The PDK used here is IHP SG13G2 with a modified .lib file: the timing, capacitance and power values were changed, while the .lef, .gds and wire RC files are unchanged. All results below are for the modified .lib, and differ from what the original PDK gives.

===== src/rtl/ped_pkg.sv =====
// ped_pkg: state encoding and shared constants for the
// pedestrian walk controller (ped_walk_ctrl, sec_tick_gen).
package ped_pkg;

  typedef enum logic [2:0] {
    IDLE  = 3'd0,
    WALK  = 3'd1,
    FLASH = 3'd2,
    CLEAR = 3'd3,
    FAULT = 3'd4
  } ped_state_e;

  localparam int unsigned DEF_CLK_PER_SEC = 50000000;

endpackage


===== src/rtl/sec_tick_gen.sv =====
// sec_tick_gen: free-running 1 s prescaler with a half-second
// tick; clr restarts the second so a walk begins on a boundary.
module sec_tick_gen
  import ped_pkg::*;
#(
  parameter int unsigned CLK_PER_SEC = DEF_CLK_PER_SEC
) (
  input  logic clk,
  input  logic rstn,
  input  logic clr,
  output logic sec_tick,
  output logic half_tick
);

  localparam int unsigned W = $clog2(CLK_PER_SEC);
  localparam logic [W-1:0] TERM = W'(CLK_PER_SEC - 1);
  localparam logic [W-1:0] HALF = W'(CLK_PER_SEC / 2 - 1);
  localparam logic [W-1:0] ONE  = W'(1);

  logic [W-1:0] cnt_q, cnt_d;

  assign sec_tick  = (cnt_q == TERM);
  assign half_tick = sec_tick | (cnt_q == HALF);

  always_comb begin
    cnt_d = cnt_q + ONE;
    if (clr || sec_tick) cnt_d = '0;
  end

  always_ff @(posedge clk) begin
    if (!rstn) cnt_q <= '0;
    else       cnt_q <= cnt_d;
  end

endmodule


===== src/rtl/ped_walk_ctrl.sv =====
// ped_walk_ctrl: pedestrian WALK/DON'T-WALK stage behind gry_light.
// Define PED_BEEP_EN to add the registered audible beep output.
module ped_walk_ctrl
  import ped_pkg::*;
#(
  parameter int unsigned CLK_PER_SEC = DEF_CLK_PER_SEC,
  parameter int unsigned WALK_SEC    = 10,
  parameter int unsigned FLASH_SEC   = 5,
  parameter int unsigned CNT_W       = 8
) (
  input  logic             clk,
  input  logic             rstn,
  input  logic             green,
  input  logic             yellow,
  input  logic             red,
  input  logic             ped_btn,
  output logic             walk,
  output logic             dont_walk,
  output logic [CNT_W-1:0] countdown,
  output logic             req_pending,
  output logic             fault
`ifdef PED_BEEP_EN
  ,
  output logic             beep
`endif
);

  localparam logic [CNT_W-1:0] CD_FULL  = CNT_W'(WALK_SEC + FLASH_SEC);
  localparam logic [CNT_W-1:0] CD_FLASH = CNT_W'(FLASH_SEC);
  localparam logic [CNT_W-1:0] CD_ONE   = CNT_W'(1);

  ped_state_e       state_q, state_d;
  logic             red_q;
  logic             walk_q, walk_d;
  logic             dw_q, dw_d;
  logic [CNT_W-1:0] cd_q, cd_d;
  logic             req_q, req_d;
  logic             fault_q, fault_d;
  logic             clr;
  logic             sec_tick, half_tick;
  logic             red_rise, lights_ok;

  assign red_rise  = red & ~red_q;
  assign lights_ok = $onehot({green, yellow, red});

  sec_tick_gen #(
    .CLK_PER_SEC(CLK_PER_SEC)
  ) u_tick (
    .clk      (clk),
    .rstn     (rstn),
    .clr      (clr),
    .sec_tick (sec_tick),
    .half_tick(half_tick)
  );

  always_comb begin
    state_d = state_q;
    walk_d  = walk_q;
    dw_d    = dw_q;
    cd_d    = cd_q;
    req_d   = req_q;
    fault_d = fault_q;
    clr     = 1'b0;
    if (!lights_ok || state_q == FAULT) begin
      state_d = FAULT;
      fault_d = 1'b1;
      walk_d  = 1'b0;
      dw_d    = 1'b1;
      cd_d    = '0;
      req_d   = 1'b0;
    end else begin
      unique case (state_q)
        IDLE: begin
          if (ped_btn) req_d = 1'b1;
          if (red_rise && (req_q || ped_btn)) begin
            state_d = WALK;
            walk_d  = 1'b1;
            dw_d    = 1'b0;
            cd_d    = CD_FULL;
            req_d   = 1'b0;
            clr     = 1'b1;
          end
        end
        WALK: begin
          if (!red) begin
            state_d = CLEAR;
            walk_d  = 1'b0;
            dw_d    = 1'b1;
            cd_d    = '0;
          end else if (sec_tick) begin
            cd_d = cd_q - CD_ONE;
            if (cd_d == CD_FLASH) begin
              state_d = FLASH;
              walk_d  = 1'b0;
              dw_d    = 1'b1;
            end
          end
        end
        FLASH: begin
          if (ped_btn) req_d = 1'b1;
          if (!red) begin
            state_d = CLEAR;
            dw_d    = 1'b1;
            cd_d    = '0;
          end else begin
            if (half_tick) dw_d = ~dw_q;
            if (sec_tick) cd_d = cd_q - CD_ONE;
            // the final toggle coincides with the last tick
            if (sec_tick && cd_d == '0) begin
              state_d = CLEAR;
              dw_d    = 1'b1;
            end
          end
        end
        CLEAR: begin
          if (ped_btn) req_d = 1'b1;
          if (!red) state_d = IDLE;
        end
        default: ;
      endcase
    end
  end

  always_ff @(posedge clk) begin
    if (!rstn) begin
      state_q <= IDLE;
      red_q   <= 1'b0;
      walk_q  <= 1'b0;
      dw_q    <= 1'b1;
      cd_q    <= '0;
      req_q   <= 1'b0;
      fault_q <= 1'b0;
    end else begin
      state_q <= state_d;
      red_q   <= red;
      walk_q  <= walk_d;
      dw_q    <= dw_d;
      cd_q    <= cd_d;
      req_q   <= req_d;
      fault_q <= fault_d;
    end
  end

  assign walk        = walk_q;
  assign dont_walk   = dw_q;
  assign countdown   = cd_q;
  assign req_pending = req_q;
  assign fault       = fault_q;

`ifdef PED_BEEP_EN
  logic beep_q, beep_d;

  // prescaler restarts on WALK entry, so the first half is high
  always_comb begin
    beep_d = 1'b0;
    if (state_d == WALK)
      beep_d = (state_q == WALK) ? (beep_q ^ half_tick) : 1'b1;
    else if (state_d == FLASH)
      beep_d = dw_d;
  end

  always_ff @(posedge clk) begin
    if (!rstn) beep_q <= 1'b0;
    else       beep_q <= beep_d;
  end

  assign beep = beep_q;
`endif

endmodule


===== config.mk =====
export PLATFORM = ihp-sg13g2
export DESIGN_NAME = ped_walk_ctrl
export DESIGN_NICKNAME = d
export VERILOG_FILES = /design/src/rtl/ped_pkg.sv /design/src/rtl/sec_tick_gen.sv /design/src/rtl/ped_walk_ctrl.sv
export SDC_FILE = /design/constraint.sdc
export NUM_CORES = 1
export LEC_CHECK = 0
export BUFFER_PORTS_ARGS = -buffer_cell sg13g2_buf_2
export CAP_MARGIN = 20
export CORE_MARGIN = 20
export CORE_UTILIZATION = 30
export CTS_CLUSTER_DIAMETER = 50
export CTS_CLUSTER_SIZE = 5
export DETAILED_ROUTE_END_ITERATION = 10
export LIB_FILES = /design/modified/sg13g2_stdcell_typ_1p20V_25C.lib
export PLACE_DENSITY_LB_ADDON = 0.3
export SYNTH_ARGS = -nofsm -noshare
export SYNTH_HDL_FRONTEND = slang
export SYNTH_SLANG_ARGS = --single-unit

===== constraint.sdc =====
create_clock -name clk -period 5.9 [get_ports clk]
set_input_delay 1.18 -clock clk [delete_from_list [all_inputs] [get_ports clk]]
set_output_delay 1.18 -clock clk [all_outputs]
set_load 0.02 [all_outputs]

===== ihp-sg13g2_excerpts/config.mk =====
# From ihp-sg13g2/config.mk (excerpt)
# The design's config.mk overrides what is set with ?=.
export DONT_USE_CELLS += \
sg13g2_lgcp_1 \
sg13g2_sighold \
sg13g2_slgcp_1 \
sg13g2_dfrbp_2
export IO_PLACER_V ?= Metal2
export IO_PLACER_H ?= Metal3
export MIN_ROUTING_LAYER    ?= Metal2
export MAX_ROUTING_LAYER    ?= Metal5

===== ihp-sg13g2_excerpts/tech.lef =====
# From ihp-sg13g2/lef/sg13g2_tech.lef (excerpt)
LAYER Metal1
  TYPE ROUTING ;
  DIRECTION HORIZONTAL ;
  PITCH 0.42 ;
  WIDTH 0.16 ;
END Metal1
LAYER Metal2
  TYPE ROUTING ;
  DIRECTION VERTICAL ;
  PITCH 0.48 ;
  WIDTH 0.20 ;
END Metal2
LAYER Metal3
  TYPE ROUTING ;
  DIRECTION HORIZONTAL ;
  PITCH 0.42 ;
  WIDTH 0.20 ;
END Metal3
LAYER Metal4
  TYPE ROUTING ;
  DIRECTION VERTICAL ;
  PITCH 0.48 ;
  WIDTH 0.20 ;
END Metal4
LAYER Metal5
  TYPE ROUTING ;
  DIRECTION HORIZONTAL ;
  PITCH 0.42 ;
  WIDTH 0.20 ;
END Metal5
# From ihp-sg13g2/lef/sg13g2_stdcell.lef (excerpt)
SITE CoreSite
  CLASS CORE ;
  SIZE 0.48 BY 3.78 ;
END CoreSite

===== ihp-sg13g2_excerpts/setRC.tcl =====
# From ihp-sg13g2/setRC.tcl (excerpt)
# kohm/um and pF/um, for estimates until the routed wires are extracted.
set_layer_rc -layer Metal2 -resistance 2.53519E-03 -capacitance 1.69121E-04
set_layer_rc -layer Metal3 -resistance 1.54329E-03 -capacitance 1.82832E-04
set_layer_rc -layer Metal4 -resistance 6.31424E-04 -capacitance 1.66454E-04
set_layer_rc -layer Metal5 -resistance 6.84051E-04 -capacitance 8.57431E-05
set_wire_rc -signal -resistance 2.07259E-03 -capacitance 1.73072E-04
set_wire_rc -clock -resistance 2.48603E-03 -capacitance 1.44812E-04

===== ihp-sg13g2_excerpts/modified/cells.lib =====
/* modified .lib: these are not the original PDK's values */
/* Excerpt of the modified library that the flow read. It holds, for a selection of cell families,
   the type with the most instances after synthesis (run 1). It also covers part of the worst setup
   path after synthesis (run 1). Some of that path's arcs have their delay table, with only the
   index points near the path's slews and loads. The other tables are samples, cut to their first
   index points. Other cells, attributes and tables are omitted. */
/* /design/modified/sg13g2_stdcell_typ_1p20V_25C.lib (modified) */
library (sg13g2_stdcell_typ_1p20V_25C) {
  delay_model : table_lookup;
  capacitive_load_unit (1,pf);
  leakage_power_unit : "1pW";
  time_unit : "1ns";
  voltage_unit : "1V";
  input_threshold_pct_fall : 50;
  input_threshold_pct_rise : 50;
  nom_voltage : 1.2;
  output_threshold_pct_fall : 50;
  output_threshold_pct_rise : 50;
  slew_lower_threshold_pct_fall : 20;
  slew_lower_threshold_pct_rise : 20;
  slew_upper_threshold_pct_fall : 80;
  slew_upper_threshold_pct_rise : 80;
  power_lut_template (POWER_7x7ds1) {
    variable_1 : input_transition_time;
    variable_2 : total_output_net_capacitance;
  }
  lu_table_template (TIMING_DELAY_7x7ds1) {
    variable_1 : input_net_transition;
    variable_2 : total_output_net_capacitance;
  }
  power_lut_template (passive_POWER_7x1ds1) {
    variable_1 : input_transition_time;
  }
  cell (sg13g2_a21oi_1) {
    area : 9.072;
    cell_leakage_power : 62.9624;
    pin (Y) {
      direction : "output";
      function : "!((A1*A2)+B1)";
      timing () {
        related_pin : "A1";
        timing_sense : negative_unate;
        timing_type : combinational;
        cell_rise (TIMING_DELAY_7x7ds1) {
          index_1 ("0.0186, 0.0966, 0.174");
          index_2 ("0.001, 0.0234, 0.039");
          values ( \
            "0.0877221, 0.334175, 0.502536", \
            "0.135851, 0.394873, 0.564028", \
            "0.162197, 0.445905, 0.617212" \
          );
        }
      }
    }
    pin (A1) {
      direction : "input";
      capacitance : 0.00256183;
    }
    pin (A2) {
      direction : "input";
      capacitance : 0.00259207;
    }
    pin (B1) {
      direction : "input";
      capacitance : 0.00244655;
    }
  }
  cell (sg13g2_and2_1) {
    area : 9.072;
    pin (X) {
      direction : "output";
      function : "(A*B)";
      timing () {
        related_pin : "B";
        timing_sense : positive_unate;
        timing_type : combinational;
        cell_rise (TIMING_DELAY_7x7ds1) {
          index_1 ("0.174, 0.3294");
          index_2 ("0.001, 0.0234");
          values ( \
            "0.179376, 0.282787", \
            "0.223765, 0.330862" \
          );
        }
      }
    }
    pin (A) {
      direction : "input";
      capacitance : 0.00236458;
    }
    pin (B) {
      direction : "input";
      capacitance : 0.00235859;
    }
  }
  cell (sg13g2_and4_1) {
    area : 14.5152;
    cell_leakage_power : 69.8781;
    pin (X) {
      direction : "output";
      function : "(A*B*C*D)";
    }
    pin (A) {
      direction : "input";
      capacitance : 0.00220389;
    }
    pin (B) {
      direction : "input";
      capacitance : 0.00232108;
    }
    pin (C) {
      direction : "input";
      capacitance : 0.00231681;
    }
    pin (D) {
      direction : "input";
      capacitance : 0.00232421;
    }
  }
  cell (sg13g2_buf_1) {
    area : 7.2576;
    cell_leakage_power : 50.7458;
    pin (X) {
      direction : "output";
      function : "A";
      timing () {
        related_pin : "A";
        timing_sense : positive_unate;
        timing_type : combinational;
        cell_rise (TIMING_DELAY_7x7ds1) {
          index_1 ("0.0966, 0.174");
          index_2 ("0.001, 0.0234");
          values ( \
            "0.149354, 0.26861", \
            "0.186818, 0.307402" \
          );
        }
      }
    }
    pin (A) {
      direction : "input";
      capacitance : 0.00194652;
    }
  }
  cell (sg13g2_dfrbpq_1) {
    area : 48.9888;
    cell_leakage_power : 204.206;
    pin (Q) {
      direction : "output";
      function : "IQ";
      timing () {
        related_pin : "CLK";
        timing_sense : non_unate;
        timing_type : rising_edge;
        cell_rise (TIMING_DELAY_7x7ds1) {
          index_1 ("0.0186, 0.0966");
          index_2 ("0.001, 0.0234");
          values ( \
            "0.173506, 0.245927", \
            "0.21521, 0.288269" \
          );
        }
      }
    }
    pin (CLK) {
      direction : "input";
      capacitance : 0.00196647;
      internal_power () {
        rise_power (passive_POWER_7x1ds1) {
          index_1 ("0.0186, 0.0966");
          values ( \
            "0.00883744, 0.0085284" \
          );
        }
      }
    }
    pin (D) {
      direction : "input";
      capacitance : 0.00100793;
    }
    pin (RESET_B) {
      direction : "input";
      capacitance : 0.00361153;
    }
    ff (IQ,IQN) {
      clear : "RESET_B'";
      clocked_on : "CLK";
      next_state : "D";
    }
  }
  cell (sg13g2_inv_1) {
    area : 5.4432;
    cell_leakage_power : 21.4211;
    pin (Y) {
      direction : "output";
      function : "!(A)";
      timing () {
        related_pin : "A";
        timing_sense : negative_unate;
        timing_type : combinational;
        cell_fall (TIMING_DELAY_7x7ds1) {
          index_1 ("0.0186, 0.0966");
          index_2 ("0.001, 0.0234");
          values ( \
            "0.0383757, 0.139246", \
            "0.0765905, 0.22745" \
          );
        }
      }
    }
    pin (A) {
      direction : "input";
      capacitance : 0.00197854;
    }
  }
  cell (sg13g2_nand2_1) {
    area : 7.2576;
    cell_leakage_power : 45.4975;
    pin (Y) {
      direction : "output";
      function : "!(A*B)";
    }
    pin (A) {
      direction : "input";
      capacitance : 0.00219331;
    }
    pin (B) {
      direction : "input";
      capacitance : 0.00226337;
    }
  }
  cell (sg13g2_nand2b_1) {
    area : 9.072;
    pin (Y) {
      direction : "output";
      function : "!(!A_N*B)";
      timing () {
        related_pin : "B";
        timing_sense : negative_unate;
        timing_type : combinational;
        cell_fall (TIMING_DELAY_7x7ds1) {
          index_1 ("0.0186, 0.0966, 0.174");
          index_2 ("0.001, 0.0234, 0.039");
          values ( \
            "0.0719253, 0.251761, 0.373278", \
            "0.116221, 0.319135, 0.442409", \
            "0.143309, 0.377779, 0.507195" \
          );
        }
      }
    }
    pin (A_N) {
      direction : "input";
      capacitance : 0.00170406;
    }
    pin (B) {
      direction : "input";
      capacitance : 0.00229928;
    }
  }
  cell (sg13g2_nor2_1) {
    area : 7.2576;
    cell_leakage_power : 54.7295;
    pin (Y) {
      direction : "output";
      function : "!(A+B)";
      internal_power () {
        related_pin : "B";
        rise_power (POWER_7x7ds1) {
          index_1 ("0.0186, 0.0966, 0.174");
          index_2 ("0.001, 0.0234");
          values ( \
            "0.00173909, 0.00206437", \
            "0.00167415, 0.00186717", \
            "0.00179412, 0.00184995" \
          );
        }
      }
    }
    pin (A) {
      direction : "input";
      capacitance : 0.00282783;
    }
    pin (B) {
      direction : "input";
      capacitance : 0.00271473;
    }
  }
  cell (sg13g2_nor3_1) {
    area : 9.072;
    pin (Y) {
      direction : "output";
      function : "!(A+B+C)";
      timing () {
        related_pin : "A";
        timing_sense : negative_unate;
        timing_type : combinational;
        cell_rise (TIMING_DELAY_7x7ds1) {
          index_1 ("0.0186, 0.0966");
          index_2 ("0.001, 0.0234");
          values ( \
            "0.108241, 0.388599", \
            "0.144299, 0.427207" \
          );
        }
      }
    }
    pin (A) {
      direction : "input";
      capacitance : 0.00280021;
    }
    pin (B) {
      direction : "input";
      capacitance : 0.0028107;
    }
    pin (C) {
      direction : "input";
      capacitance : 0.00269585;
    }
  }
  cell (sg13g2_o21ai_1) {
    area : 9.072;
    cell_leakage_power : 62.0536;
    pin (Y) {
      direction : "output";
      function : "!((A1+A2)*B1)";
      timing () {
        related_pin : "A2";
        timing_sense : negative_unate;
        timing_type : combinational;
        cell_rise (TIMING_DELAY_7x7ds1) {
          index_1 ("0.0186, 0.0966, 0.174");
          index_2 ("0.001, 0.0234, 0.039");
          values ( \
            "0.0602383, 0.222855, 0.333448", \
            "0.0905343, 0.259552, 0.370507", \
            "0.111798, 0.295399, 0.406806" \
          );
        }
      }
    }
    pin (A1) {
      direction : "input";
      capacitance : 0.00246123;
    }
    pin (A2) {
      direction : "input";
      capacitance : 0.00243864;
    }
    pin (B1) {
      direction : "input";
      capacitance : 0.00234303;
    }
  }
  cell (sg13g2_or2_1) {
    area : 9.072;
    cell_leakage_power : 49.4048;
    pin (X) {
      direction : "output";
      function : "(A+B)";
      timing () {
        related_pin : "A";
        timing_sense : positive_unate;
        timing_type : combinational;
        cell_rise (TIMING_DELAY_7x7ds1) {
          index_1 ("0.0186, 0.0966");
          index_2 ("0.001, 0.0234, 0.039");
          values ( \
            "0.0749677, 0.162714, 0.220479", \
            "0.124395, 0.212837, 0.270674" \
          );
        }
      }
    }
    pin (A) {
      direction : "input";
      capacitance : 0.00244406;
    }
    pin (B) {
      direction : "input";
      capacitance : 0.00227415;
    }
  }
  cell (sg13g2_tiehi) {
    area : 7.2576;
    cell_leakage_power : 24.3878;
    pin (L_HI) {
      direction : "output";
      function : "1";
    }
  }
  cell (sg13g2_xor2_1) {
    area : 14.5152;
    cell_leakage_power : 79.4713;
    pin (X) {
      direction : "output";
      function : "(A^B)";
      timing () {
        related_pin : "A";
        timing_sense : non_unate;
        timing_type : combinational;
        cell_rise (TIMING_DELAY_7x7ds1) {
          index_1 ("0.0186, 0.0966");
          index_2 ("0.001, 0.0234, 0.039");
          values ( \
            "0.085153, 0.276467, 0.407498", \
            "0.126642, 0.324462, 0.455919" \
          );
        }
      }
      internal_power () {
        related_pin : "B";
        rise_power (POWER_7x7ds1) {
          index_1 ("0.0186, 0.0966, 0.174");
          index_2 ("0.001, 0.0234, 0.039");
          values ( \
            "0.00705047, 0.00663504, 0.00642026", \
            "0.00635904, 0.00630396, 0.0061652", \
            "0.00620461, 0.00622563, 0.00612379" \
          );
        }
      }
    }
    pin (A) {
      direction : "input";
      capacitance : 0.00563036;
    }
    pin (B) {
      direction : "input";
      capacitance : 0.0050329;
    }
  }
}

The following results are with the modified .lib, not the original.
# Word-level counts from Yosys, hierarchy flattened

Index checks and enable logic that the tools add are counted.

$add $sub $neg: 4
Eq/ne operators: 19
Mux-type cells: 36
Bitwise gates (word level): 5
Reduce and logical (&&, ||, !) cells: 21

Operator list:

| cell                    | count |
|---|---|
| $mux W8                 | 7 |
| $add A26 B1 Y26 const B | 1 |
| $eq A26 B25 Y1 const B  | 1 |
| $eq A26 B26 Y1 const B  | 1 |
| $mux W3                 | 8 |
| $pmux W8 S3             | 1 |
| $mux W1                 | 16 |
| $ne A4 B4 Y1 const B    | 4 |
| $ne A3 B3 Y1 const B    | 5 |
| $pmux W3 S4             | 1 |
| $reduce_and A6 Y1       | 2 |
| $eq A8 B3 Y1 const B    | 1 |
| $logic_not A8 Y1        | 1 |
| $sub A8 B1 Y8 const B   | 1 |
| $eq A3 B2 Y1 const B    | 2 |
| $reduce_or A2 Y1        | 3 |
| $reduce_and A5 Y1       | 1 |
| $reduce_bool A5 Y1      | 1 |
| $ne A2 B2 Y1 const B    | 2 |
| $pmux W1 S2             | 2 |
| $reduce_and A4 Y1       | 1 |
| $reduce_bool A2 Y1      | 2 |
| $reduce_bool A4 Y1      | 1 |
| $eq A3 B1 Y1 const B    | 1 |
| 14 further kinds        | 19 |

Bits in registers: 42
Input bits: 6
Word-level logic and storage cells: 94

# Logic depth before layout (Yosys ltp)

Gate-level depths: netlist (run 1).

Depth in word-level cells: 12
Depth in mapped cells: 9
Mapped depth without buffers: 7

# By module

Synthesis (run 1) repeated with hierarchy kept, for this count alone.

Cells, all modules: 298
Area total of the unflattened synthesis: 4675.7 µm²

By module, submodules not included:

| module        | times used | cells an instance | area an instance (µm²) | sequential area each (µm²) |
|---|---|---|---|---|
| sec_tick_gen  | 1          | 159               | 2761.5                 | 1273.7 |
| ped_walk_ctrl | 1          | 139               | 1914.2                 | 783.8 |

# Worst setup path after synthesis (run 1)

No wires, ideal clock.

Path kind: input -> register
Start: in red
End: reg u_tick.cnt_q[17]
Library setup time: 143 ps
Data arrival time: 2699 ps
Required time: 5757 ps
Setup slack: 3058 ps
Cell stages on the path: 9
Buffers on the path: 2
Path through: inv_1 nor3_1 and2_1 nand2b_1 o21ai_1 nand2b_1 buf_1 buf_2 nor2_1

Cells in the longest elaborated chain, start to end: 8
Elaborated cells on any way between the ends: 12
Classes of those cells: add/sub (2); eq/ne (1); mux (3); bitwise (1); reduce/logical (5)

Ends and longest elaborated chain:

| item                                  | line                | RTL |
|---|---|---|
| start, declared                       | ped_walk_ctrl.sv:15 | `input logic red,` |
| $add A1 B1 Y2 (implied by the code)   | ped_walk_ctrl.sv:44 | `assign lights_ok = $onehot({green, yellow, red});` |
| $add A2 B1 Y2 (implied by the code)   | ped_walk_ctrl.sv:44 |  |
| $eq A2 B1 Y1                          | ped_walk_ctrl.sv:44 |  |
| $logic_not A1 Y1                      | ped_walk_ctrl.sv:64 | `if (!lights_ok \|\| state_q == FAULT) begin` |
| $logic_or A1 B1 Y1                    | ped_walk_ctrl.sv:64 |  |
| $mux W1 (*)                           | ped_walk_ctrl.sv:64 |  |
| $logic_or A1 B1 Y1 (*)                | sec_tick_gen.sv:27  | `if (clr \|\| sec_tick) cnt_d = '0;` |
| $reduce_or A2 Y1 (no source line) (*) | -                   |  |
| end signal, assigned                  | sec_tick_gen.sv:32  | `else cnt_q <= cnt_d;` |
| end, declared                         | sec_tick_gen.sv:20  | `logic [W-1:0] cnt_q, cnt_d;` |

Mark *: on every way between the ends. The rest lies on a longest branch, timed or not.
A chain may end at the register's enable or synchronous reset.

# Worst setup path in the final report (run 1)

Start: in red
End: reg u_tick.cnt_q[12]

Same word-level chain as after synthesis.

# The excerpt's cells in the synthesized netlist (run 1)

Instances and area:

| cell                          | count | area (µm²) |
|---|---|---|
| nor2_1                        | 46    | 333.8 |
| dfrbpq_1                      | 42    | 2057.5 |
| nand2_1                       | 23    | 166.9 |
| o21ai_1                       | 18    | 163.3 |
| xor2_1                        | 16    | 232.2 |
| a21oi_1                       | 16    | 145.2 |
| inv_1                         | 16    | 87.1 |
| nor3_1                        | 13    | 117.9 |
| nand2b_1                      | 7     | 63.5 |
| buf_1                         | 5     | 36.3 |
| and4_1                        | 4     | 58.1 |
| and2_1                        | 4     | 36.3 |
| or2_1                         | 4     | 36.3 |
| tiehi                         | 1     | 7.3 |
| types not in the excerpt (17) | 60    | 711.1 |
| all cells                     | 275   | 4252.8 |

# Slew, load and delay along the worst setup path after synthesis (run 1)

No wires, ideal clock.

Path kind: input -> register
Arrival at the input port: 1.1800 ns

Arcs:

| cell     | arc    | transitions | input transition (ns) | load capacitance (pF) | cell delay (ns) |
|---|---|---|---|---|---|
| inv_1    | A->Y   | rise->fall  | 0.0000                | 0.0131                | 0.0773 |
| nor3_1   | A->Y   | fall->rise  | 0.0810                | 0.0079                | 0.2239 |
| and2_1   | B->X   | rise->rise  | 0.1984                | 0.0049                | 0.2046 |
| nand2b_1 | B->Y   | rise->fall  | 0.0557                | 0.0023                | 0.1041 |
| o21ai_1  | A2->Y  | fall->rise  | 0.0618                | 0.0073                | 0.1240 |
| nand2b_1 | A_N->Y | rise->rise  | 0.1162                | 0.0020                | 0.1779 |
| buf_1    | A->X   | rise->rise  | 0.1588                | 0.0158                | 0.2589 |
| buf_2    | A->X   | rise->rise  | 0.1371                | 0.0280                | 0.2675 |
| nor2_1   | A->Y   | rise->fall  | 0.1268                | 0.0010                | 0.0809 |

Data arrival time: 2.6991 ns
Required time: 5.7567 ns
Setup slack: 3.0576 ns

The following results are with the modified .lib, not the original.
==> results of run 1 <==
-- cell type report --
class / count / area share, %
Tie cell: 42 / 6.257
Multi-Input combinational cell: 209 / 42.01
Inverter: 16 / 1.788
Clock buffer: 9 / 2.682
Sequential cell: 42 / 42.23
Timing Repair Buffer: 25 / 4.358
Clock inverter: 6 / 0.6704
-- registers in the layout (all words and copies together) (netlist names) --
name	cells
dont_walk	1
countdown	8
red_q	1
u_tick.cnt_q	26
state_q	3
fault	1
walk	1
req_pending	1
-- metal layers --
metal	share of wire (%)	up-vias
Metal1	-	1069
Metal2	53	863
Metal3	42	53
Metal4	4.5	2
Metal5	0.40	-
-- path summary, 6_finish.rpt --
| path | end | slack (ns) |
|---|---|---|
| max | u_tick.cnt_q[12]$_SDFF_PP0_ | 2.71 |
| min | u_tick.cnt_q[0]$_SDFF_PP0_ | 0.40 |
| max reg2reg | u_tick.cnt_q[12]$_SDFF_PP0_ | 2.73 |
| min reg2reg | u_tick.cnt_q[0]$_SDFF_PP0_ | 0.40 |
-- Yosys cell counts --
library cell	count
a21o_1	2
a21oi_1	16
a221oi_1	3
a22oi_1	3
and2_1	4
and3_1	2
and4_1	4
buf_1	5
buf_2	2
dfrbpq_1	42
inv_1	16
nand2_1	23
nand2_2	1
nand2b_1	7
nand3_1	10
nand3b_1	2
nand4_1	8
nor2_1	46
nor2_2	1
nor2b_1	4
nor3_1	13
nor3_2	1
nor4_1	6
nor4_2	1
o21ai_1	18
or2_1	4
or3_1	1
or4_1	1
tiehi	1
xnor2_1	12
xor2_1	16
-- cell usage in the layout (no fill, tap or decap), types with 6 or more instances in the layout --
cell / netlist / layout
nor2_1: 46 / 46
a21oi_1: 16 / 16
o21ai_1: 18 / 18
nand4_1: 8 / 8
inv_1: 16 / 22
nand2b_1: 7 / 7
nand2_1: 23 / 23
nor3_1: 13 / 13
buf_2: 2 / 17
tiehi: 1 / 42
nor4_1: 6 / 6
nand3_1: 10 / 10
xnor2_1: 12 / 12
xor2_1: 16 / 16
buf_4: 0 / 9
dfrbpq_1: 42 / 42
buf_1: 5 / 8
-- logic make-up after synthesis --
family / count (synthesis) / synth area share (%)
AO/OA/AOI/OAI: 42 / 9.639
XOR/XNOR: 28 / 9.557
buffers and inverters: 23 / 3.328
flip-flops: 42 / 48.38
other: 1 / 0.1707
AND/OR/NAND/NOR: 139 / 28.93
-- metrics by stage --
stage | util, % | std cells | setup slack (ns) | hold slack (ns)
6_report | 36.23 | 349 | 2.712 | 0.3990
5_1_grt | 36.23 | 349 | 2.260 | 0.4250
4_1_cts | 36.23 | 349 | 2.587 | 0.4049
3_5_place_dp | 35.02 | 334 | 2.225 | 0.3769
3_3_place_gp | 35.02 | 334 | 2.386 | 0.3713
2_1_floorplan | - | 316 | 3.058 | 0.3369
-- power groups by stage --
stage          clock (mW)  sequential, mW  combinational [mW]
2_1_floorplan           0           0.319              0.0159
3_5_place_dp            0           0.319              0.0245
3_3_place_gp            0           0.319              0.0244
4_1_cts             0.126           0.311              0.0248
5_1_grt             0.139           0.311              0.0288
6_report            0.121           0.312              0.0251
-- critical path: cells and delay by family --
| family | cells | cell delay [ns] |
|---|---|---|
| compound gates | 1 | 0.16 |
| buf+inv | 4 | 1.02 |
| simple gates | 5 | 1.14 |
==> results_dict.tcl, run 1 <==
set metrics [dict create \
    ys_types 31 \
    multiInputGateArea_um2 2047 \
    syn2layout_area_growth_pct 14.55 \
    critPathKind "input port to flop" \
    synth_area_um2 4253 \
    hold_class "flop to flop" \
    cts_setup_buffers 0 \
    port_buffers 17 \
    slew_headroom_pct 75.10 \
    grt_start_max_net_pins 9 \
    hold_depth 1 \
    first_pass_iters 4 \
    diodes 0 \
    metal2_usage_pct 9.735 \
    wl_metal4_um 310 \
    rsz0062_at_grt "no" \
    io_pins 18 \
    pwr_density_cell_nw_per_um2 93.88 \
    clock_latency_ns 0.45 \
    power.internal_mw 0.3814 \
    htree_levels 3 \
    critPathLaunch "red" \
    reg2reg_depth 7 \
    seq_area_frac_synth_pct 48.38 \
    seq_area_um2 2058 \
    wl_metal3_um 2930 \
    cts_tree "built" \
    clk_path_buf_depth 2 \
    path_cells "buf_2, inv_1, nor3_1, and2_1, nand2b_1, o21ai_1, nand2b_1, buf_1, buf_1, nor2_1" \
    place_hpwl_um 5280 \
    p_comb_share_pct 5.5 \
    place_area_um2 4708 \
    cts_buffers 9 \
    status "finished, final reports clean" \
    peakVddDrop_uv 1075 \
    viasPerCell 5.693 \
    nNetsFinal 351 \
    fmax_ghz 0.3137 \
    drcViolationCount 0 \
    total_leakage_power_nw 229.9 \
    syn_avg_cell_area_um2 15.47 \
    seqPwrFrac_pct 68.2 \
    yosysWarnings 1 \
    postCtsResizedCells 0 \
    skew_ns 0.01055 \
    row_count 30 \
    routed_wl_um 6920 \
    p_clk_share_pct 26.4 \
    synth_area_leaders "dfrbpq_1, nor2_1, xor2_1, xnor2_1, nand2_1" \
    synth_top_area_share_pct 48.38 \
    fin_total_pwr_mw 0.4574 \
    start_util_pct 31.63 \
    maxSlewViolCount 0 \
    drive_gt1_share_pct 8.596 \
    antenna_found_initial 0 \
    routabilityCongestion 0.4957 \
    cp-end-kind "flop" \
    hp-start "u_tick.cnt_q[0]$_SDFF_PP0_" \
    root_buffer "buf_4" \
    synth_seq_cells 42 \
    dieHeight_um 159.1 \
    critPathSlowestCell "buf_1" \
    wl_per_cell_um 19.83 \
    r2r_start "u_tick.cnt_q[0]$_SDFF_PP0_" \
    first_iter_violations 140 \
    netlist_instances 275 \
    worstPathRequired_ns 6.21 \
    grt_overflow 0 \
    report.final.setup_viol 0 \
    cts_sinks 42 \
    grtUsagemetal4_pct 0.05339 \
    core-area_um2 13440 \
    ant_nets 0 \
    net-switching-power_mw 0.07572 \
    tightest_slew_ns 0.6242 \
    grt_use_metal3_pct 6.068 \
    hold_viol 0 \
    min_period_ns 3.188 \
    vias 1987 \
    drv_fanout 0 \
    final_area_um2 4872 \
    grtUsageTotal_pct 3.855 \
    worst_setup_path_start_kind "input port" \
    maxCapViolCount 0 \
    taps 0 \
    busiest_layer "Metal2" \
    metal2_length_um 3651 \
    die_x_um 159.1 \
    grt_pass1_vias 2031 \
    crit_fanout 7 \
    p_sw_share_pct 16.56 \
    period_share_pct 54.03 \
    holdBufCountCts 0 \
    grt_pass1_wl_um 11430 \
    yosys.area.top_type "dfrbpq_1" \
    clk_pin_slew_worst_paths_ns 0.07 \
    arrival_ns 3.49 \
    n_fill_cell 898 \
    setup_tns_ns 0 \
    max_stage_delay_ns 0.43 \
    die_area_um2 25300 \
]
No activity file was read; power rests on OpenSTA's default activity.
==> inputs of run 2 (changes only) <==
clock period = 2.6 ns   (was 5.9 ns; I/O delays follow)
The following results are with the modified .lib, not the original.
==> results_dict.tcl, run 2 (synthesis results as in run 1) <==
set metrics [dict create \
    wl_per_cell_um 19.27 \
    pre_cts_ws_ns 0.003332 \
    viasPerCell 5.387 \
    io_pins 18 \
    crit_fanout 4 \
    first_pass_iters 4 \
    grt_start_max_net_pins 9 \
    setup_tns_ns 0 \
    rsz0062_at_grt "yes" \
    nNetsFinal 384 \
    clk_path_buf_depth 2 \
    fin_ws_ns 0.08143 \
    multiInputGateArea_um2 2070 \
    drv_fanout 0 \
    port_buffers 17 \
    min_period_ns 2.519 \
    drive_gt1_share_pct 11.78 \
    worstPathRequired_ns 2.91 \
    holdBufCountCts 0 \
    hold_slack_ns 0.3211 \
    post-route-util_pct 38.35 \
    antenna_found_initial 0 \
    die_x_um 159.1 \
    pwr_density_cell_nw_per_um2 202.7 \
    place_area_um2 4821 \
    tightest_slew_ns 0.4029 \
    vias 2058 \
    report.final.setup_viol 0 \
    clock_latency_ns 0.45 \
    cts_sinks 42 \
    root_buffer "buf_4" \
    period_share_pct 96.87 \
    diodes 0 \
    grt_pass1_wl_um 11830 \
    cts_tree "built" \
    ant_nets 0 \
    fmax_ghz 0.3971 \
    final_area_um2 5157 \
    htree_levels 3 \
    n_fill_cell 900 \
    cp-end-kind "flop" \
    cts_buffers 9 \
    peakVddDrop_uv 1457 \
    grtUsageTotal_pct 4.022 \
    grt_pass1_vias 2046 \
    grt_overflow 0 \
    row_count 30 \
    dieHeight_um 159.1 \
    maxCapViolCount 0 \
    first_iter_violations 104 \
    place_hpwl_um 5348 \
    arrival_ns 2.83 \
    syn2layout_area_growth_pct 21.25 \
    status "finished, final reports clean" \
    slew_headroom_pct 83.93 \
    maxSlewViolCount 0 \
    drcViolationCount 0 \
    worst_setup_path_start_kind "flop" \
    largest_reg_flops 26 \
    taps 0 \
    final_cell_mix "nor2_1, tiehi, dfrbpq_1" \
    routed_wl_um 7360 \
    start_util_pct 31.63 \
    total_leakage_power_nw 223.1 \
    critPathKind "flop to flop" \
    routabilityCongestion 0.4944 \
    skew_ns 0.007143 \
    hold_viol 0 \
    hold_class "input port to flop" \
    top_register "u_tick.cnt_q" \
    layout_commonest_cell "nor2_1" \
    clk_pin_slew_worst_paths_ns 0.08 \
    seq_area_um2 2068 \
    core-area_um2 13440 \
    die_area_um2 25300 \
]
-- run 2: cell types whose count changed in the layout (fill, tap and decap cells not counted), moves of 6 or more --
| cell | change |
|---|---|
| dfrbpq_2 | +6 |
| buf_1 | +27 |
| buf_2 | +6 |
| dfrbpq_1 | -6 |
-- run 2: worst paths after layout --
path / start / end / slack, ns / cells after the start
hold reg to reg: u_tick.cnt_q[0]$_SDFF_PP0_ / u_tick.cnt_q[0]$_SDFF_PP0_ / 0.35 / 1
setup reg to reg: u_tick.cnt_q[1]$_SDFF_PP0_ / countdown[7]$_SDFFE_PP0P_ / 0.08 / 8
setup / recovery: u_tick.cnt_q[1]$_SDFF_PP0_ / countdown[7]$_SDFFE_PP0P_ / 0.08 / 8
hold / removal: rstn / state_q[2]$_SDFFE_PN0P_ / 0.32 / 3
-- run 2: critical path, cell delays in order (launching register included) --
cell and delay, ns:
dfrbpq_2 0.25, nand4_1 0.35, nor3_2 0.24, nand4_1 0.32, buf_2 0.29, nor4_2 0.30
buf_1 0.27, a21oi_2 0.14, nand3b_1 0.23
-- run 2: metal layers --
metal   vias up  part of all wire [%]  GRT usage, %  routed length (um)
Metal1     1138                     -             -                   -
Metal2      898                    55         9.877                4017
Metal4        0                   1.7             0                 122
Metal5        -                     0             0                   0
Metal3       22                    44         6.583                3220
-- run 2: what timing repair did --
item                       CTS  global route
pin swaps                    2            10
setup endpoints to repair   12            26
gates resized for setup      0            10
setup buffers                4            14
-- run 2: report_power, final --
part           switching, mW  total, mW  internal, mW
combinational         0.0380     0.0603        0.0223
sequential           0.00734      0.708         0.701
clock                  0.130      0.277         0.147
total                  0.175       1.05         0.869
-- run 2: area by class of cell --
cell class	instances	area share, %
multi-input combinational	209	40.15
sequential	42	40.11
timing repair buffer	58	8.973
tie	42	5.911
clock buffer	9	2.533
inverter	16	1.689
clock inverter	6	0.6334
-- run 2: metrics by stage --
| step | power (mW) | instances |
|---|---|---|
| detailed placement | 0.7805 | 349 |
| global placement | 0.7807 | 349 |
| CTS | 1.058 | 368 |
| finish | 1.045 | 382 |
| global route | 1.098 | 382 |
| floorplan | 0.7594 | 316 |
==> inputs of run 3 (changes only) <==
RECOVER_POWER = 50   (was not set)
SLEW_MARGIN = 10   (was not set)
The following results are with the modified .lib, not the original.
==> results_dict.tcl, run 3 (synthesis results as in run 1) <==
set metrics [dict create \
    status "finished, final reports clean" \
    metal2_usage_pct 9.877 \
    dp_cells 349 \
    largest_reg_flops 26 \
    fin_cells 382 \
    port_buffers 17 \
    rsz0062_at_grt "yes" \
    fin_total_pwr_mw 1.044 \
    tightest_slew_ns 0.4012 \
    diodes 0 \
    peakVddDrop_uv 2013 \
    min_period_ns 2.516 \
    hold_class "input port to flop" \
    p_comb_share_pct 5.6 \
    p_sw_share_pct 16.81 \
    root_buffer "buf_4" \
    die_x_um 159.1 \
    dieHeight_um 159.1 \
    fmax_ghz 0.3974 \
    grt_pass1_wl_um 11830 \
    cp-end-kind "flop" \
    first_pass_iters 4 \
    routed_wl_um 7343 \
    slew_headroom_pct 84.00 \
    drive_gt1_share_pct 8.377 \
    grtUsagemetal4_pct 0 \
    hold_viol 0 \
    report.final.setup_viol 0 \
    setup_tns_ns 0 \
    clk_path_buf_depth 2 \
    grt_overflow 0 \
    critPathKind "flop to flop" \
    maxSlewViolCount 0 \
    cts_sinks 42 \
    skew_ns 0.007024 \
    taps 0 \
    cts_tree "built" \
    cts_buffers 9 \
    io_pins 18 \
    total_leakage_power_nw 222.7 \
    drv_fanout 0 \
    grt_pass1_vias 2046 \
    clock_latency_ns 0.45 \
    antenna_found_initial 0 \
    viasPerCell 5.406 \
    seqPwrFrac_pct 67.8 \
    syn2layout_area_growth_pct 20.69 \
    ant_nets 0 \
    vias 2065 \
    htree_levels 3 \
    drcViolationCount 0 \
    period_share_pct 96.78 \
    pwr_density_cell_nw_per_um2 203.3 \
    net-switching-power_mw 0.1754 \
    wl_per_cell_um 19.22 \
    pre_cts_ws_ns 0.003332 \
    grt_start_max_net_pins 9 \
    die_area_um2 25300 \
    busiest_layer "Metal2" \
    crit_fanout 4 \
    nNetsFinal 384 \
    arrival_ns 2.83 \
    core-area_um2 13440 \
    worstPathRequired_ns 2.92 \
    grt_use_metal3_pct 6.583 \
    routabilityCongestion 0.4944 \
    top_register "u_tick.cnt_q" \
    worst_setup_path_start_kind "flop" \
    power.internal_mw 0.8681 \
    first_iter_violations 115 \
    fin_ws_ns 0.08361 \
    clk_pin_slew_worst_paths_ns 0.08 \
    row_count 30 \
    start_util_pct 31.63 \
    place_hpwl_um 5348 \
    maxCapViolCount 0 \
    grtUsageTotal_pct 4.022 \
    p_clk_share_pct 26.5 \
    layout_commonest_cell "buf_1" \
    final_cell_mix "buf_1, nor2_1, tiehi" \
]
[run 3: changes by cell type in the layout (fill, tap and decap cells not counted)]
| cell | previous run | this run |
|---|---|---|
| buf_1 | 35 | 48 |
| buf_2 | 23 | 10 |
[run 3: timing repair]
action	CTS	global route
setup buffers	4	14
resized for setup	0	10
endpoints found under the hold margin	0	0
hold buffers	0	0
pin swaps	2	10
setup endpoints to repair	12	26
[run 3: power groups by stage]
| stage | logic [mW] | registers (mW) | clock network, mW |
|---|---|---|---|
| floorplan | 0.0362 | 0.723 | 0 |
| global placement | 0.0579 | 0.723 | 0 |
| detailed placement | 0.0578 | 0.723 | 0 |
| CTS | 0.0589 | 0.706 | 0.293 |
| global route | 0.0676 | 0.706 | 0.323 |
| finish | 0.0589 | 0.708 | 0.277 |
[run 3: area by class of cell]
class,count,area (um2)
fill,907,8312
multi-input combinational,209,2070
sequential,42,2068
timing repair buffer,58,439.1
tie,42,304.8
clock buffer,9,130.6
inverter,16,87.09
clock inverter,6,32.66
[run 3: worst paths after layout]
path              slack [ns]                        from                    endpoint  cells after the start
setup / recovery        0.08  u_tick.cnt_q[1]$_SDFF_PP0_   countdown[7]$_SDFFE_PP0P_                      8
hold / removal          0.32                        rstn     state_q[2]$_SDFFE_PN0P_                      3
setup reg to reg        0.08  u_tick.cnt_q[1]$_SDFF_PP0_   countdown[7]$_SDFFE_PP0P_                      8
hold reg to reg         0.35  u_tick.cnt_q[0]$_SDFF_PP0_  u_tick.cnt_q[0]$_SDFF_PP0_                      1
[run 3: layer usage]
layer	routed length (um)	vias up	share of wire [%]
Metal1	-	1137	-
Metal2	3945	901	54
Metal3	3220	27	44
Metal4	177	0	2.4
Metal5	0	-	0
[run 3: metrics by stage]
| stage | hold slack (ns) | area [um2] | utilization, % |
|---|---|---|---|
| after floorplan | 0.3369 | 4551 | - |
| after global placement | 0.3683 | 4821 | 35.86 |
| after detailed placement | 0.3679 | 4821 | 35.86 |
| after CTS | 0.3068 | 5017 | 37.31 |
| after global routing | 0.3005 | 5133 | 38.18 |
| final | 0.3218 | 5133 | 38.18 |
[run 3: worst max-delay path, stage by stage, from the launching register on]
cell and delay (ns):
dfrbpq_2 0.25, nand4_1 0.35, nor3_2 0.24, nand4_1 0.32
buf_2 0.29, nor4_2 0.30, buf_1 0.27, a21oi_2 0.14
nand3b_1 0.23
